Note: the PDK is modified. The flow below ran on IHP SG13G2 with a modified .lib file, in which the cells' delays, pin capacitances and power were randomly rescaled. The results are therefore not those of the original IHP SG13G2. The other PDK files (.lef, .gds, wire RC) are unchanged.

==> src/rtl/branch_resolve_unit.sv <==
// Branch resolution and prediction unit.
//  - IF side: BHT of 2-bit saturating counters plus a direct-mapped jalr BTB, looked up
//    combinationally from the current array state.
//  - EX side: resolves conditional branches and jalr against the prediction carried down
//    the pipe, raises a registered one-cycle PL_flush with the redirect PC, and trains
//    the predictor tables.
// Optional feature: define BRU_PERF_CNT_EN to add perf_branches / perf_mispred counters.

module branch_resolve_unit #(
  parameter int unsigned XLEN      = 32,
  parameter int unsigned BHT_DEPTH = 64,
  parameter int unsigned BTB_DEPTH = 16,
  parameter logic [1:0]  CTR_INIT  = 2'b01
) (
  input  logic            clk,
  input  logic            rst,
  // IF-side lookup
  input  logic [XLEN-1:0] if_pc,
  output logic            if_pred_taken,
  output logic [XLEN-1:0] if_pred_target,
  // EX-side resolution
  input  logic            ex_valid,
  input  logic [XLEN-1:0] ex_pc,
  input  logic            B_type,
  input  logic [2:0]      br_op,
  input  logic            jalr,
  input  logic            zero,
  input  logic            slt_result,
  input  logic [XLEN-1:0] br_target,
  input  logic [XLEN-1:0] jalr_pc_new,
  input  logic            ex_pred_taken,
  input  logic [XLEN-1:0] ex_pred_target,
  output logic            PL_flush,
  output logic [XLEN-1:0] redirect_pc
`ifdef BRU_PERF_CNT_EN
  ,
  output logic [31:0]     perf_branches,
  output logic [31:0]     perf_mispred
`endif
);

  localparam int unsigned BhtIdxW = $clog2(BHT_DEPTH);
  localparam int unsigned BtbIdxW = $clog2(BTB_DEPTH);
  localparam int unsigned TagW    = XLEN - BtbIdxW - 2;

  // funct3 encodings of the conditional branches
  localparam logic [2:0] OpBeq  = 3'b000;
  localparam logic [2:0] OpBne  = 3'b001;
  localparam logic [2:0] OpBlt  = 3'b100;
  localparam logic [2:0] OpBge  = 3'b101;
  localparam logic [2:0] OpBltu = 3'b110;
  localparam logic [2:0] OpBgeu = 3'b111;

  // ---------------------------------------------------------------------------
  // State
  // ---------------------------------------------------------------------------
  logic [1:0]      bht_q        [BHT_DEPTH];
  logic            btb_valid_q  [BTB_DEPTH];
  logic [TagW-1:0] btb_tag_q    [BTB_DEPTH];
  logic [XLEN-1:0] btb_target_q [BTB_DEPTH];

  logic            flush_q;
  logic            flush_d;
  logic [XLEN-1:0] redirect_q;
  logic [XLEN-1:0] redirect_d;

  // ---------------------------------------------------------------------------
  // IF-side lookup
  // ---------------------------------------------------------------------------
  logic [BhtIdxW-1:0] if_bht_idx;
  logic [BtbIdxW-1:0] if_btb_idx;
  logic [TagW-1:0]    if_btb_tag;
  logic               if_btb_hit;

  assign if_bht_idx = if_pc[BhtIdxW+1:2];
  assign if_btb_idx = if_pc[BtbIdxW+1:2];
  assign if_btb_tag = if_pc[XLEN-1:BtbIdxW+2];

  // Lookup reads the registered arrays only; a same-cycle update is not forwarded.
  always_comb begin
    if_btb_hit     = btb_valid_q[if_btb_idx] && (btb_tag_q[if_btb_idx] == if_btb_tag);
    if_pred_taken  = bht_q[if_bht_idx][1];
    if_pred_target = if_btb_hit ? btb_target_q[if_btb_idx] : (if_pc + XLEN'(4));
  end

  // ---------------------------------------------------------------------------
  // EX-side resolution
  // ---------------------------------------------------------------------------
  logic               res;
  logic               is_branch;
  logic               taken;
  logic               mispredict_b;
  logic               mispredict_j;
  logic [XLEN-1:0]    jalr_target;
  logic [XLEN-1:0]    ex_pc_plus4;
  logic [BhtIdxW-1:0] ex_bht_idx;
  logic [BtbIdxW-1:0] ex_btb_idx;
  logic [TagW-1:0]    ex_btb_tag;

  // The instruction sitting in EX during a flush cycle is wrong-path and is ignored.
  assign res         = ex_valid & ~flush_q;
  // jalr takes precedence over a simultaneously asserted B_type.
  assign is_branch   = B_type & ~jalr;
  assign jalr_target = {jalr_pc_new[XLEN-1:1], 1'b0};
  assign ex_pc_plus4 = ex_pc + XLEN'(4);
  assign ex_bht_idx  = ex_pc[BhtIdxW+1:2];
  assign ex_btb_idx  = ex_pc[BtbIdxW+1:2];
  assign ex_btb_tag  = ex_pc[XLEN-1:BtbIdxW+2];

  // Branch condition decode from funct3 and the ALU flags.
  always_comb begin
    taken = 1'b0;
    case (br_op)
      OpBeq:          taken = zero;
      OpBne:          taken = ~zero;
      OpBlt, OpBltu:  taken = slt_result;
      OpBge, OpBgeu:  taken = ~slt_result;
      default:        taken = 1'b0;
    endcase
  end

  // Mispredict detection and next flush / redirect values.
  always_comb begin
    mispredict_b = res & is_branch & (taken ^ ex_pred_taken);
    mispredict_j = res & jalr & (jalr_target != ex_pred_target);
    flush_d      = mispredict_b | mispredict_j;
    redirect_d   = redirect_q;
    if (flush_d) begin
      if (jalr) begin
        redirect_d = jalr_target;
      end else if (taken) begin
        redirect_d = br_target;
      end else begin
        redirect_d = ex_pc_plus4;
      end
    end
  end

  // Registered flush pulse and redirect PC; redirect holds between flushes.
  always_ff @(posedge clk or posedge rst) begin
    if (rst) begin
      flush_q    <= 1'b0;
      redirect_q <= '0;
    end else begin
      flush_q    <= flush_d;
      redirect_q <= redirect_d;
    end
  end

  assign PL_flush    = flush_q;
  assign redirect_pc = redirect_q;

  // ---------------------------------------------------------------------------
  // Predictor training
  // ---------------------------------------------------------------------------
  // BHT: saturating up on taken, saturating down on not-taken.
  always_ff @(posedge clk or posedge rst) begin
    if (rst) begin
      for (int i = 0; i < int'(BHT_DEPTH); i++) begin
        bht_q[i] <= CTR_INIT;
      end
    end else if (res && is_branch) begin
      if (taken) begin
        if (bht_q[ex_bht_idx] != 2'b11) begin
          bht_q[ex_bht_idx] <= bht_q[ex_bht_idx] + 2'b01;
        end
      end else begin
        if (bht_q[ex_bht_idx] != 2'b00) begin
          bht_q[ex_bht_idx] <= bht_q[ex_bht_idx] - 2'b01;
        end
      end
    end
  end

  // BTB: every resolved jalr writes its entry, replacing whatever was there.
  always_ff @(posedge clk or posedge rst) begin
    if (rst) begin
      for (int i = 0; i < int'(BTB_DEPTH); i++) begin
        btb_valid_q[i]  <= 1'b0;
        btb_tag_q[i]    <= '0;
        btb_target_q[i] <= '0;
      end
    end else if (res && jalr) begin
      btb_valid_q[ex_btb_idx]  <= 1'b1;
      btb_tag_q[ex_btb_idx]    <= ex_btb_tag;
      btb_target_q[ex_btb_idx] <= jalr_target;
    end
  end

  // ---------------------------------------------------------------------------
  // Optional performance counters
  // ---------------------------------------------------------------------------
`ifdef BRU_PERF_CNT_EN
  logic [31:0] perf_branches_q;
  logic [31:0] perf_mispred_q;

  // Count resolved control-flow instructions and mispredicts; both wrap at 2^32.
  always_ff @(posedge clk or posedge rst) begin
    if (rst) begin
      perf_branches_q <= '0;
      perf_mispred_q  <= '0;
    end else begin
      if (res && (B_type || jalr)) begin
        perf_branches_q <= perf_branches_q + 32'd1;
      end
      if (flush_d) begin
        perf_mispred_q <= perf_mispred_q + 32'd1;
      end
    end
  end

  assign perf_branches = perf_branches_q;
  assign perf_mispred  = perf_mispred_q;
`else
  // Counters not built.
`endif

  // Byte-offset bits of if_pc and bit 0 of the jalr target carry no information here.
  logic unused_bits;
  assign unused_bits = ^{if_pc[1:0], jalr_pc_new[0]};

endmodule

==> config.mk <==
export PLATFORM = ihp-sg13g2
export DESIGN_NAME = branch_resolve_unit
export DESIGN_NICKNAME = d
export VERILOG_FILES = /design/src/rtl/branch_resolve_unit.sv
export SDC_FILE = /design/constraint.sdc
export NUM_CORES = 2
export LEC_CHECK = 0
export BUFFER_PORTS_ARGS = -buffer_cell sg13g2_buf_1
export CORE_MARGIN = 20
export CORE_UTILIZATION = 45
export DETAILED_ROUTE_END_ITERATION = 8
export GPL_TIMING_DRIVEN = 1
export HOLD_SLACK_MARGIN = 0.12
export LIB_FILES = /design/modified/sg13g2_stdcell_typ_1p20V_25C.lib
export PLACE_DENSITY_LB_ADDON = 0.08
export RECOVER_POWER = 50
export SETUP_SLACK_MARGIN = 0.4
export SLEW_MARGIN = 20
export SYNTH_ARGS = -nofsm -noshare
export SYNTH_HDL_FRONTEND = slang
export SYNTH_SLANG_ARGS = --single-unit
==> constraint.sdc <==
create_clock -name clk -period 145.7 [get_ports clk]
set_input_delay 29.14 -clock clk [delete_from_list [all_inputs] [get_ports clk]]
set_output_delay 29.14 -clock clk [all_outputs]
set_load 0.01 [all_outputs]
==> ihp-sg13g2_excerpts/config.mk <==
# Excerpt of ihp-sg13g2/config.mk
# A value set with ?= is a default, which the design's own settings replace.
export DONT_USE_CELLS += \
sg13g2_lgcp_1 \
sg13g2_sighold \
sg13g2_slgcp_1 \
sg13g2_dfrbp_2
export CORE_MARGIN ?= 17.5
export PLACE_DENSITY ?= 0.65
export MIN_ROUTING_LAYER    ?= Metal2
export MAX_ROUTING_LAYER    ?= Metal5
==> ihp-sg13g2_excerpts/tech.lef <==
# Excerpt of ihp-sg13g2/lef/sg13g2_tech.lef
LAYER Metal2
  TYPE ROUTING ;
  DIRECTION VERTICAL ;
  PITCH 0.48 ;
  WIDTH 0.20 ;
END Metal2
LAYER Metal3
  TYPE ROUTING ;
  DIRECTION HORIZONTAL ;
  PITCH 0.42 ;
  WIDTH 0.20 ;
END Metal3
LAYER Metal4
  TYPE ROUTING ;
  DIRECTION VERTICAL ;
  PITCH 0.48 ;
  WIDTH 0.20 ;
END Metal4
LAYER Metal5
  TYPE ROUTING ;
  DIRECTION HORIZONTAL ;
  PITCH 0.42 ;
  WIDTH 0.20 ;
END Metal5
# Excerpt of ihp-sg13g2/lef/sg13g2_stdcell.lef
SITE CoreSite
  CLASS CORE ;
  SIZE 0.48 BY 3.78 ;
END CoreSite
==> ihp-sg13g2_excerpts/setRC.tcl <==
# Excerpt of ihp-sg13g2/setRC.tcl
# kohm/um and pF/um, for estimates until the routed wires are extracted.
set_layer_rc -layer Metal2 -resistance 2.53519E-03 -capacitance 1.69121E-04
set_layer_rc -layer Metal3 -resistance 1.54329E-03 -capacitance 1.82832E-04
set_layer_rc -layer Metal4 -resistance 6.31424E-04 -capacitance 1.66454E-04
set_layer_rc -layer Metal5 -resistance 6.84051E-04 -capacitance 8.57431E-05
set_wire_rc -signal -resistance 2.07259E-03 -capacitance 1.73072E-04
set_wire_rc -clock -resistance 2.48603E-03 -capacitance 1.44812E-04
==> ihp-sg13g2_excerpts/modified/cells.lib <==
/* modified .lib (not the original values) */
/* An excerpt, not the whole library; the values are the modified ones that the flow read. It holds,
   for a selection of cell families, the type with the most total area after synthesis. It also
   covers part of the worst setup path after synthesis. Delay tables are given for some arcs of that
   path, cut to the rows and columns near its slews and loads. Where several tables fit an arc's
   edges, the slowest sets its delay; tables that set no delay on this path are left out. Further
   tables are examples, with their first few index points only. Other cells, attributes and tables
   are omitted. */
/* /design/modified/sg13g2_stdcell_typ_1p20V_25C.lib (modified) */
library (sg13g2_stdcell_typ_1p20V_25C) {
  delay_model : table_lookup;
  capacitive_load_unit (1,pf);
  leakage_power_unit : "1pW";
  time_unit : "1ns";
  voltage_unit : "1V";
  input_threshold_pct_fall : 50;
  input_threshold_pct_rise : 50;
  nom_voltage : 1.2;
  output_threshold_pct_fall : 50;
  output_threshold_pct_rise : 50;
  slew_lower_threshold_pct_fall : 20;
  slew_lower_threshold_pct_rise : 20;
  slew_upper_threshold_pct_fall : 80;
  slew_upper_threshold_pct_rise : 80;
  power_lut_template (POWER_7x7ds1) {
    variable_1 : input_transition_time;
    variable_2 : total_output_net_capacitance;
  }
  lu_table_template (TIMING_DELAY_7x7ds1) {
    variable_1 : input_net_transition;
    variable_2 : total_output_net_capacitance;
  }
  power_lut_template (passive_POWER_7x1ds1) {
    variable_1 : input_transition_time;
  }
  cell (sg13g2_a21oi_1) {
    area : 9.072;
    cell_leakage_power : 295.351;
    pin (Y) {
      direction : "output";
      function : "!((A1*A2)+B1)";
      timing () {
        related_pin : "A1";
        timing_sense : negative_unate;
        timing_type : combinational;
        cell_rise (TIMING_DELAY_7x7ds1) {
          index_1 ("0.0186, 0.0966");
          index_2 ("0.001, 0.0234");
          values ( \
            "0.0778709, 0.296647", \
            "0.120595, 0.350529" \
          );
        }
      }
    }
    pin (A1) {
      direction : "input";
      capacitance : 0.00367698;
      rise_capacitance : 0.00364282;
      fall_capacitance : 0.00371114;
    }
    pin (A2) {
      direction : "input";
      capacitance : 0.00372038;
      rise_capacitance : 0.0037769;
      fall_capacitance : 0.00366386;
    }
    pin (B1) {
      direction : "input";
      capacitance : 0.00351151;
      rise_capacitance : 0.00359754;
      fall_capacitance : 0.0034255;
    }
  }
  cell (sg13g2_and2_1) {
    area : 9.072;
    cell_leakage_power : 251.826;
    pin (X) {
      direction : "output";
      function : "(A*B)";
      timing () {
        related_pin : "A";
        timing_sense : positive_unate;
        timing_type : combinational;
        cell_rise (TIMING_DELAY_7x7ds1) {
          index_1 ("0.0186, 0.0966");
          index_2 ("0.001, 0.0234");
          values ( \
            "0.0881757, 0.179659", \
            "0.130988, 0.223766" \
          );
        }
      }
    }
    pin (A) {
      direction : "input";
      capacitance : 0.00312735;
      rise_capacitance : 0.00312958;
      fall_capacitance : 0.00312511;
    }
    pin (B) {
      direction : "input";
      capacitance : 0.00311943;
      rise_capacitance : 0.00318508;
      fall_capacitance : 0.00305377;
    }
  }
  cell (sg13g2_buf_1) {
    area : 7.2576;
    cell_leakage_power : 254.832;
    pin (X) {
      direction : "output";
      function : "A";
      internal_power () {
        related_pin : "A";
        rise_power (POWER_7x7ds1) {
          index_1 ("0.0186, 0.0966, 0.174");
          index_2 ("0.001, 0.0234, 0.039");
          values ( \
            "0.00537155, 0.00575695, 0.00574706", \
            "0.00511647, 0.00543236, 0.00550456", \
            "0.00515218, 0.00538392, 0.00539202" \
          );
        }
      }
    }
    pin (A) {
      direction : "input";
      capacitance : 0.00289714;
      rise_capacitance : 0.00293469;
      fall_capacitance : 0.00285958;
    }
  }
  cell (sg13g2_buf_8) {
    area : 23.5872;
    pin (X) {
      direction : "output";
      function : "A";
      timing () {
        related_pin : "A";
        timing_sense : positive_unate;
        timing_type : combinational;
        cell_rise (TIMING_DELAY_7x7ds1) {
          index_1 ("0.0186, 0.0966, 0.174, 0.3294");
          index_2 ("0.001, 0.1872, 0.312");
          values ( \
            "0.106712, 0.245838, 0.329624", \
            "0.178926, 0.320297, 0.403799", \
            "0.225907, 0.371029, 0.454351", \
            "0.293842, 0.447488, 0.530136" \
          );
        }
      }
    }
    pin (A) {
      direction : "input";
      capacitance : 0.0109642;
      rise_capacitance : 0.0111473;
      fall_capacitance : 0.0107811;
    }
  }
  cell (sg13g2_dfrbpq_1) {
    area : 48.9888;
    cell_leakage_power : 806.615;
    pin (Q) {
      direction : "output";
      function : "IQ";
      timing () {
        related_pin : "CLK";
        timing_sense : non_unate;
        timing_type : rising_edge;
        cell_rise (TIMING_DELAY_7x7ds1) {
          index_1 ("0.0186, 0.0966");
          index_2 ("0.001, 0.0234");
          values ( \
            "0.17038, 0.241496", \
            "0.211332, 0.283075" \
          );
        }
      }
    }
    pin (CLK) {
      direction : "input";
      capacitance : 0.0034621;
      rise_capacitance : 0.00371169;
      fall_capacitance : 0.00317091;
      internal_power () {
        rise_power (passive_POWER_7x1ds1) {
          index_1 ("0.0186, 0.0966");
          values ( \
            "0.0134771, 0.0130058" \
          );
        }
      }
    }
    pin (D) {
      direction : "input";
      capacitance : 0.00177452;
      rise_capacitance : 0.00176191;
      fall_capacitance : 0.00178715;
    }
    pin (RESET_B) {
      direction : "input";
      capacitance : 0.00635832;
      rise_capacitance : 0.00637074;
      fall_capacitance : 0.00634798;
    }
    ff (IQ,IQN) {
      clear : "RESET_B'";
      clocked_on : "CLK";
      next_state : "D";
    }
  }
  cell (sg13g2_inv_1) {
    area : 5.4432;
    cell_leakage_power : 137.977;
    pin (Y) {
      direction : "output";
      function : "!(A)";
      timing () {
        related_pin : "A";
        timing_sense : negative_unate;
        timing_type : combinational;
        cell_rise (TIMING_DELAY_7x7ds1) {
          index_1 ("0.0186, 0.0966, 0.174");
          index_2 ("0.001, 0.0234, 0.039");
          values ( \
            "0.0405125, 0.167247, 0.25243", \
            "0.0784718, 0.250937, 0.339514", \
            "0.0974348, 0.317229, 0.416137" \
          );
        }
      }
    }
    pin (A) {
      direction : "input";
      capacitance : 0.00372769;
      rise_capacitance : 0.00379496;
      fall_capacitance : 0.00366042;
    }
  }
  cell (sg13g2_mux2_1) {
    area : 18.144;
    cell_leakage_power : 448.337;
    pin (X) {
      direction : "output";
      function : "(!S*A0)+(S*A1)";
      timing () {
        related_pin : "S";
        timing_sense : negative_unate;
        timing_type : combinational;
        when : "(A0 * !A1)";
        cell_fall (TIMING_DELAY_7x7ds1) {
          index_1 ("0.0186, 0.0966");
          index_2 ("0.001, 0.0234");
          values ( \
            "0.214841, 0.31726", \
            "0.266588, 0.368895" \
          );
        }
      }
      internal_power () {
        related_pin : "S";
        rise_power (POWER_7x7ds1) {
          index_1 ("0.0186, 0.0966");
          index_2 ("0.001, 0.0234, 0.039");
          values ( \
            "0.0084414, 0.00879535, 0.00882093", \
            "0.00835645, 0.00869246, 0.00874677" \
          );
        }
      }
    }
    pin (A0) {
      direction : "input";
      capacitance : 0.00386496;
      rise_capacitance : 0.00392398;
      fall_capacitance : 0.00380593;
    }
    pin (A1) {
      direction : "input";
      capacitance : 0.00400961;
      rise_capacitance : 0.00406839;
      fall_capacitance : 0.00395082;
    }
    pin (S) {
      direction : "input";
      capacitance : 0.00701993;
      rise_capacitance : 0.00708426;
      fall_capacitance : 0.0069556;
    }
  }
  cell (sg13g2_nand2_1) {
    area : 7.2576;
    cell_leakage_power : 121.868;
    pin (Y) {
      direction : "output";
      function : "!(A*B)";
    }
    pin (A) {
      direction : "input";
      capacitance : 0.00314566;
      rise_capacitance : 0.00319113;
      fall_capacitance : 0.0031002;
    }
    pin (B) {
      direction : "input";
      capacitance : 0.00324615;
      rise_capacitance : 0.00337467;
      fall_capacitance : 0.00311762;
    }
  }
  cell (sg13g2_nand4_1) {
    area : 10.8864;
    pin (Y) {
      direction : "output";
      function : "!(A*B*C*D)";
      timing () {
        related_pin : "D";
        timing_sense : negative_unate;
        timing_type : combinational;
        cell_fall (TIMING_DELAY_7x7ds1) {
          index_1 ("0.0966, 0.174");
          index_2 ("0.001, 0.0234");
          values ( \
            "0.141432, 0.37698", \
            "0.16445, 0.407467" \
          );
        }
      }
    }
    pin (A) {
      direction : "input";
      capacitance : 0.00312942;
      rise_capacitance : 0.00316369;
      fall_capacitance : 0.00309514;
    }
    pin (B) {
      direction : "input";
      capacitance : 0.00328127;
      rise_capacitance : 0.00338661;
      fall_capacitance : 0.00317592;
    }
    pin (C) {
      direction : "input";
      capacitance : 0.00330169;
      rise_capacitance : 0.00342088;
      fall_capacitance : 0.00318249;
    }
    pin (D) {
      direction : "input";
      capacitance : 0.00326928;
      rise_capacitance : 0.00340218;
      fall_capacitance : 0.00313639;
    }
  }
  cell (sg13g2_nor2_1) {
    area : 7.2576;
    cell_leakage_power : 206.48;
    pin (Y) {
      direction : "output";
      function : "!(A+B)";
    }
    pin (A) {
      direction : "input";
      capacitance : 0.00389207;
      rise_capacitance : 0.00385559;
      fall_capacitance : 0.00392855;
    }
    pin (B) {
      direction : "input";
      capacitance : 0.0037364;
      rise_capacitance : 0.00383075;
      fall_capacitance : 0.00364204;
    }
  }
  cell (sg13g2_nor4_2) {
    area : 21.7728;
    pin (Y) {
      direction : "output";
      function : "!(A+B+C+D)";
      timing () {
        related_pin : "D";
        timing_sense : negative_unate;
        timing_type : combinational;
        cell_rise (TIMING_DELAY_7x7ds1) {
          index_1 ("0.0966, 0.174, 0.3294");
          index_2 ("0.001, 0.0468, 0.078");
          values ( \
            "0.118556, 0.500777, 0.75481", \
            "0.143042, 0.538185, 0.791971", \
            "0.17729, 0.617034, 0.872327" \
          );
        }
      }
    }
    pin (A) {
      direction : "input";
      capacitance : 0.00737137;
      rise_capacitance : 0.00728621;
      fall_capacitance : 0.00745651;
    }
    pin (B) {
      direction : "input";
      capacitance : 0.00731796;
      rise_capacitance : 0.00729576;
      fall_capacitance : 0.00734016;
    }
    pin (C) {
      direction : "input";
      capacitance : 0.00726024;
      rise_capacitance : 0.00729619;
      fall_capacitance : 0.00722428;
    }
    pin (D) {
      direction : "input";
      capacitance : 0.00708348;
      rise_capacitance : 0.00731991;
      fall_capacitance : 0.00684705;
    }
  }
  cell (sg13g2_o21ai_1) {
    area : 9.072;
    cell_leakage_power : 170.964;
    pin (Y) {
      direction : "output";
      function : "!((A1+A2)*B1)";
      timing () {
        related_pin : "A1";
        timing_sense : negative_unate;
        timing_type : combinational;
        cell_rise (TIMING_DELAY_7x7ds1) {
          index_1 ("0.0186, 0.0966, 0.174");
          index_2 ("0.001, 0.0234");
          values ( \
            "0.0855571, 0.286243", \
            "0.122046, 0.327721", \
            "0.145772, 0.363219" \
          );
        }
      }
    }
    pin (A1) {
      direction : "input";
      capacitance : 0.00438302;
      rise_capacitance : 0.00450343;
      fall_capacitance : 0.0042626;
    }
    pin (A2) {
      direction : "input";
      capacitance : 0.00434278;
      rise_capacitance : 0.0045858;
      fall_capacitance : 0.00409976;
    }
    pin (B1) {
      direction : "input";
      capacitance : 0.00417252;
      rise_capacitance : 0.00428951;
      fall_capacitance : 0.00405553;
    }
  }
  cell (sg13g2_or2_1) {
    area : 9.072;
    cell_leakage_power : 284.94;
    pin (X) {
      direction : "output";
      function : "(A+B)";
      timing () {
        related_pin : "A";
        timing_sense : positive_unate;
        timing_type : combinational;
        cell_rise (TIMING_DELAY_7x7ds1) {
          index_1 ("0.0186, 0.0966, 0.174");
          index_2 ("0.001, 0.0234");
          values ( \
            "0.0901867, 0.195746", \
            "0.149649, 0.256045", \
            "0.187995, 0.295782" \
          );
        }
      }
    }
    pin (A) {
      direction : "input";
      capacitance : 0.00283906;
      rise_capacitance : 0.00282819;
      fall_capacitance : 0.00284992;
    }
    pin (B) {
      direction : "input";
      capacitance : 0.00264169;
      rise_capacitance : 0.0027013;
      fall_capacitance : 0.00258206;
    }
  }
  cell (sg13g2_xor2_1) {
    area : 14.5152;
    cell_leakage_power : 465.739;
    pin (X) {
      direction : "output";
      function : "(A^B)";
      timing () {
        related_pin : "B";
        timing_sense : positive_unate;
        timing_type : combinational;
        when : "!A";
        cell_fall (TIMING_DELAY_7x7ds1) {
          index_1 ("0.0186, 0.0966, 0.174");
          index_2 ("0.001, 0.0234");
          values ( \
            "0.131972, 0.231258", \
            "0.18285, 0.28449", \
            "0.217496, 0.321694" \
          );
        }
      }
    }
    pin (A) {
      direction : "input";
      capacitance : 0.00689432;
      rise_capacitance : 0.00697638;
      fall_capacitance : 0.00681226;
    }
    pin (B) {
      direction : "input";
      capacitance : 0.00616273;
      rise_capacitance : 0.00626012;
      fall_capacitance : 0.00606534;
    }
  }
}
# results with the modified .lib
* Yosys cells after proc, flatten, opt, wreduce, memory -nomap -nowiden
Cells that the tools add are included.
Widths: inputs -> output; s select.
** Cells by class
- Add/subtract/negate cells :: 4
- Order comparisons :: 6
- Equal/unequal tests :: 9
- Mux-type cells :: 34
- Bitwise gates (word level) :: 17
- Reduce and logical (&&, ||, !) cells :: 11
** Operators with widths (number)
- $bwmux 512 :: 1
- $bwmux 416 :: 1
- $mux 128 :: 3
- $bwmux 128 :: 2
- $mux 32 :: 6
- $bmux 32 s4 :: 1
- $demux 32 s4 :: 1
- $bmux 26 s4 :: 1
- $demux 26 s4 :: 1
- $mux 26 :: 3
- $add 32x3->32 const B :: 2
- $ne 32x32->1 :: 1
- $eq 26x26->1 :: 1
- $bmux 2 s6 :: 2
- $or 16x16->16 :: 1
- $ge 7x7->1 const B :: 2
- $not 6->7 :: 2
- $demux 2 s6 :: 1
- $eq 3x3->1 const B :: 4
- $ge 5x5->1 const B :: 2
- $mux 2 :: 5
- $not 4->5 :: 2
- $lt 7x1->1 const B :: 1
- $and 1x1->1 :: 6
- 18 further kinds :: 29
** Storage, ports and cells
- Register bits after elaboration :: 1105
- Input bits :: 171
- Output and inout port bits :: 66
- Logic and storage cells :: 195

* Longest topological paths before layout
- Depth after elaboration :: 8
- Gate-level depth with buffers :: 14
- Mapped depth without buffers :: 9

* Worst setup path after synthesis
No wires, ideal clock.
- Path type :: input to output
- From :: in if_pc[3]
- To :: out if_pred_target[10]
- Arrival time :: 32131 ps
- Required time :: 116560 ps
- Path slack :: 84429 ps
- Stages :: 12
- Path buffers :: 5
- Path through :: buf_8 -> buf_16 -> buf_8 -> mux4_1 -> mux4_1 -> xor2_1 -> nor4_1 -> nand4_1 -> nor4_2 -> buf_8 -> buf_16 -> mux2_1
** On the way
- Longest elaborated chain between the ends :: 7
- Elaborated cells on any way between the ends :: 14
- Those cells by class :: add/sub: 1; eq/ne: 1; mux: 10; bitwise: 1; reduce/logical: 1
** RTL lines
- start, declared :: line 18 : input logic [XLEN-1:0] if_pc,
- $not 4->5 (implied by the code) :: line 81, 83
- $bmux 26 s4 :: line 81 : if_btb_hit = btb_valid_q[if_btb_idx] && (btb_tag_q[if_btb_idx] == if_btb_tag);
- $mux 26 (implied by the code) (2 in series) :: line 81
- $eq 26x26->1 :: line 81
- $logic_and 1x1->1 :: line 81
- $mux 32 * :: line 83 : if_pred_target = if_btb_hit ? btb_target_q[if_btb_idx] : (if_pc + XLEN'(4));
- end, declared :: line 20 : output logic [XLEN-1:0] if_pred_target,
Every way passes the cells marked *; elsewhere a longest branch is shown, timed or not. The select of a mux whose other input is x is not followed.

* Final worst setup path
- From :: in if_pc[3]
- To :: out if_pred_target[16]
Same word-level chain as after synthesis.

* The excerpt's cells in the synthesized netlist
** Cells by type
- dfrbpq_1 :: number 1089, area 53348.8 µm²
- mux2_1 :: number 1121, area 20339.4 µm²
- buf_1 :: number 177, area 1284.6 µm²
- buf_8 :: number 43, area 1014.2 µm²
- xor2_1 :: number 64, area 929.0 µm²
- nand2_1 :: number 96, area 696.7 µm²
- nor2_1 :: number 87, area 631.4 µm²
- o21ai_1 :: number 59, area 535.2 µm²
- a21oi_1 :: number 48, area 435.5 µm²
- and2_1 :: number 26, area 235.9 µm²
- or2_1 :: number 23, area 208.7 µm²
- nand4_1 :: number 17, area 185.1 µm²
- inv_1 :: number 14, area 76.2 µm²
- nor4_2 :: number 1, area 21.8 µm²
- types not in the excerpt (25) :: number 750, area 17255.8 µm²
- all cells :: number 3615, area 97198.2 µm²

* Cell delays on the worst setup path before layout
No wires, ideal clock.
** Start of the path
- Path type :: input to output
- Arrival at the input port :: 29.1400 ns
** Arc by arc
- buf_8 :: pins A to X, transitions rise to rise, input slew 0.0000 ns, fanout 5, load capacitance 0.0505 pF, cell delay 0.1264 ns
- buf_16 :: pins A to X, transitions rise to rise, input slew 0.0718 ns, fanout 10, load capacitance 0.1060 pF, cell delay 0.1961 ns
- buf_8 :: pins A to X, transitions rise to rise, input slew 0.0802 ns, fanout 10, load capacitance 0.1275 pF, cell delay 0.2595 ns
- mux4_1 :: pins S0 to X, transitions rise to fall, input slew 0.1468 ns, fanout 1, load capacitance 0.0039 pF, cell delay 0.4050 ns
- mux4_1 :: pins A3 to X, transitions fall to fall, input slew 0.0658 ns, fanout 1, load capacitance 0.0061 pF, cell delay 0.3230 ns
- xor2_1 :: pins B to X, transitions fall to fall, input slew 0.0746 ns, fanout 1, load capacitance 0.0039 pF, cell delay 0.1814 ns
- nor4_1 :: pins B to Y, transitions fall to rise, input slew 0.1037 ns, fanout 1, load capacitance 0.0034 pF, cell delay 0.2279 ns
- nand4_1 :: pins D to Y, transitions rise to fall, input slew 0.1697 ns, fanout 1, load capacitance 0.0068 pF, cell delay 0.2265 ns
- nor4_2 :: pins D to Y, transitions fall to rise, input slew 0.1590 ns, fanout 1, load capacitance 0.0112 pF, cell delay 0.2253 ns
- buf_8 :: pins A to X, transitions rise to rise, input slew 0.2307 ns, fanout 5, load capacitance 0.0807 pF, cell delay 0.3142 ns
- buf_16 :: pins A to X, transitions rise to rise, input slew 0.1151 ns, fanout 10, load capacitance 0.0708 pF, cell delay 0.2170 ns
- mux2_1 :: pins S to X, transitions rise to fall, input slew 0.0678 ns, fanout 1, load capacitance 0.0100 pF, cell delay 0.2886 ns
** At the end point
- Arrival time :: 32.1307 ns
- Required time :: 116.5600 ns
- Path slack :: 84.4293 ns

# results with the modified .lib
==> impl_metrics.toml <==
[clock_network]
cts_root_buf = "buf_16"
numCtsBuffers = 186
clk_latency_ns = 0.99
cts.sink_count = 1089
cts_tree = "built"
ctsResizeCount = 0
ctsHoldBuffers = 0
clk_pin_slew_ns = 0.05
htree_levels = 5
cts_setup_buffers = 0
clockBufferDepth = 4

[floorplanning]
start_util_pct = 45.4
nWellTaps = 0
die_area_um2 = 255000
die_x_um = 505
row_count = 122
coreArea_um2 = 214000
ios = 237
die_h_um = 505

[setup_path]
path_cells = "buf_1, buf_1, buf_1, buf_1, buf_1, buf_1, buf_1, mux4_1, mux2_1, xnor2_1, nand2_1, o21ai_1, nand4_1, or4_1, nor4_2, buf_1, buf_1, mux2_1, buf_1"
cp.arrival_ns = 38.87
critPathCaptureType = "output port"
crit_type = "input pin to output port"
max_stage_delay_ns = 0.82
critPathMostFrequentCell = "buf_1"
crit_slowest_cell = "buf_1"
cp_top_family = "buffers and inverters"
crit_buf_inv = 10
critical_path.reg2reg.startpoint = "PL_flush"
cp.depth = 19
worstPathMaxFanout = 8
reg2regPathDepth = 9
crit_path_start = "if_pc[3]"
cp-start-kind = "input pin"
cp.required_ns = 116.56

[placed_design]
placed_cell_area_um2 = 98600
gp_congestion = 0.522
port_buffers = 235
hpwl_um = 173000

[yosys]
yosysMostFrequentCell = "mux2_1"
avgSynthCellArea_um2 = 26.9
synth_area_um2 = 97200
synth.area.top_cells = "dfrbpq_1, mux2_1, mux4_1, buf_1, buf_2"
synth_cell_types = 39
yosysWarnings = 1
synth-seq-cells = 1089
synth_top_area_cell = "dfrbpq_1"
synth_common_cells = "mux2_1, dfrbpq_1, mux4_1"
ys.flop_type = "dfrbpq_1"
yosys.area.top_type_share_pct = 54.9
postSynthCellCount = 3615
synth_nets = 3786
yosysSeqAreaShare_pct = 54.9

[layout]
antennaDiodeCount = 0
fin_nets = 4419
drive_gt1_share_pct = 5.00
multi_input_area_um2 = 38900
final_area_um2 = 107000
ff_latch_area_um2 = 53300
areaGrowthSynthToFinish_pct = 10.6
fin_util_pct = 50.2
fillers = 11000

[worst_hold_path]
worstHoldPathType = "flop to flop"
min_from = "btb_valid_q[6]"
holdPathStages = 1

[timing]
period_minus_slack_ns = 68.01
maxSlewViolCount = 0
fmax_mhz = 14.7
drv_fanout = 1
clock_skew_ns = 0.0285
tns_ns = 0
rsz0062_at_grt = "false"
worstMarginPinSlew_ns = 1.97
fin_crit_sh_pct = 46.7
setup-violations-final = 0
relSlewSlack_pct = 21.6
hold_viol = 0

[power_and_ir_drop]
p_per_area_nw_per_um2 = 9.19
cellLeakagePower_nw = 10700
peakVddDrop_mv = 0.215
finalPower_uw = 987

[drt]
drc = 0
wl_metal3_um = 106000
wl_metal4_um = 4100
drt_wl_total_um = 228000
drt_iter0_drc = 1500
avgRoutedWirePerCell_um = 53.5
num_vias = 32300
vias_per_cell = 7.59
drtAntennaViolNets = 0
first_pass_iters = 4
wirelength_metal2_um = 117000
topRoutingLayerUsed = "Metal5"

[run_status]
violations = "max-fanout violations"
status = "finished, violations left"

[global_route]
grt_pass1_vias = 35700
grt-ovfl-total = 0
track_usage_pct = 11.3
antenna_found_initial = 6
grt_pass1_wl_um = 323000
grt_max_degree = 17

[flow_run]
maxCapViolations = 0
cells by family (layout without fill, tap and decap cells):
| family | count (synthesis) | after routing | synth area share (%) |
|---|---|---|---|
| AO/OA/AOI/OAI | 158 | 158 | 1.65 |
| multiplexers | 1434 | 1434 | 33.2 |
| AND/OR/NAND/NOR | 388 | 388 | 3.44 |
| buffers and inverters | 429 | 1071 | 5.08 |
| XOR/XNOR | 117 | 117 | 1.75 |
| flip-flops | 1089 | 1089 | 54.9 |
layout make-up:
cell class                 count  share of cell area (%)
clock buffer                 196                    8.27
clock inverter                 1                 0.00506
inverter                      20                   0.135
multi-input combinational   2097                    36.2
sequential                  1089                    49.6
timing repair buffer         854                    5.77
report_power, final:
group / switching (mW) / total (mW) / internal [mW]
Sequential: 0.0221 / 0.596 / 0.573
Combinational: 0.0392 / 0.0867 / 0.0464
Clock: 0.113 / 0.305 / 0.183
Total: 0.174 / 0.987 / 0.803
per-layer routing:
metal	track usage, %	up-vias
Metal1	-	15700
Metal2	26.4	16200
Metal3	19.0	443
Metal4	0.319	10
Metal5	0	-
registers in the layout, summed over array words and instances (netlist names):
signal,count
btb_tag_q,416
redirect_pc,32
bht_q,128
btb_valid_q,16
btb_target_q,496
PL_flush,1
worst paths after layout:
path	to	slack, ns
hold / removal	btb_valid_q[6]	0.40
hold reg to reg	btb_valid_q[6]	0.40
setup reg to reg	btb_target_q[469]	138.21
setup / recovery	if_pred_target[16]	77.69
min in group asynchronous	btb_tag_q[27]	28.90
max in group asynchronous	btb_target_q[154]	111.93
stage by stage:
stage                     setup WS (ns)  std cells  hold WS [ns]
after floorplan                   70.88       3615         0.361
after global placement            77.52       4060         0.376
after detailed placement          77.50       4060         0.380
after CTS                         77.49       4257         0.402
after global routing              76.95       4257         0.416
final                             77.69       4257         0.398
placed cells by master, fill, tap and decap left out, types with 11 or more instances in the layout:
cell type     n
xor2_1       64
inv_1        15
and2_1       26
nand2_1      96
nand3_1      18
dfrbpq_1   1089
a22oi_1      26
nor2_1       87
buf_16      196
mux2_1     1121
a221oi_1     16
xnor2_1      53
or2_1        23
buf_1       854
a21oi_1      48
nor4_1       11
o21ai_1      59
mux4_1      313
nand4_1      17
nor3_1       27
nand2b_1     32
nor2b_1      25
Power figures use the tool's default switching activity.
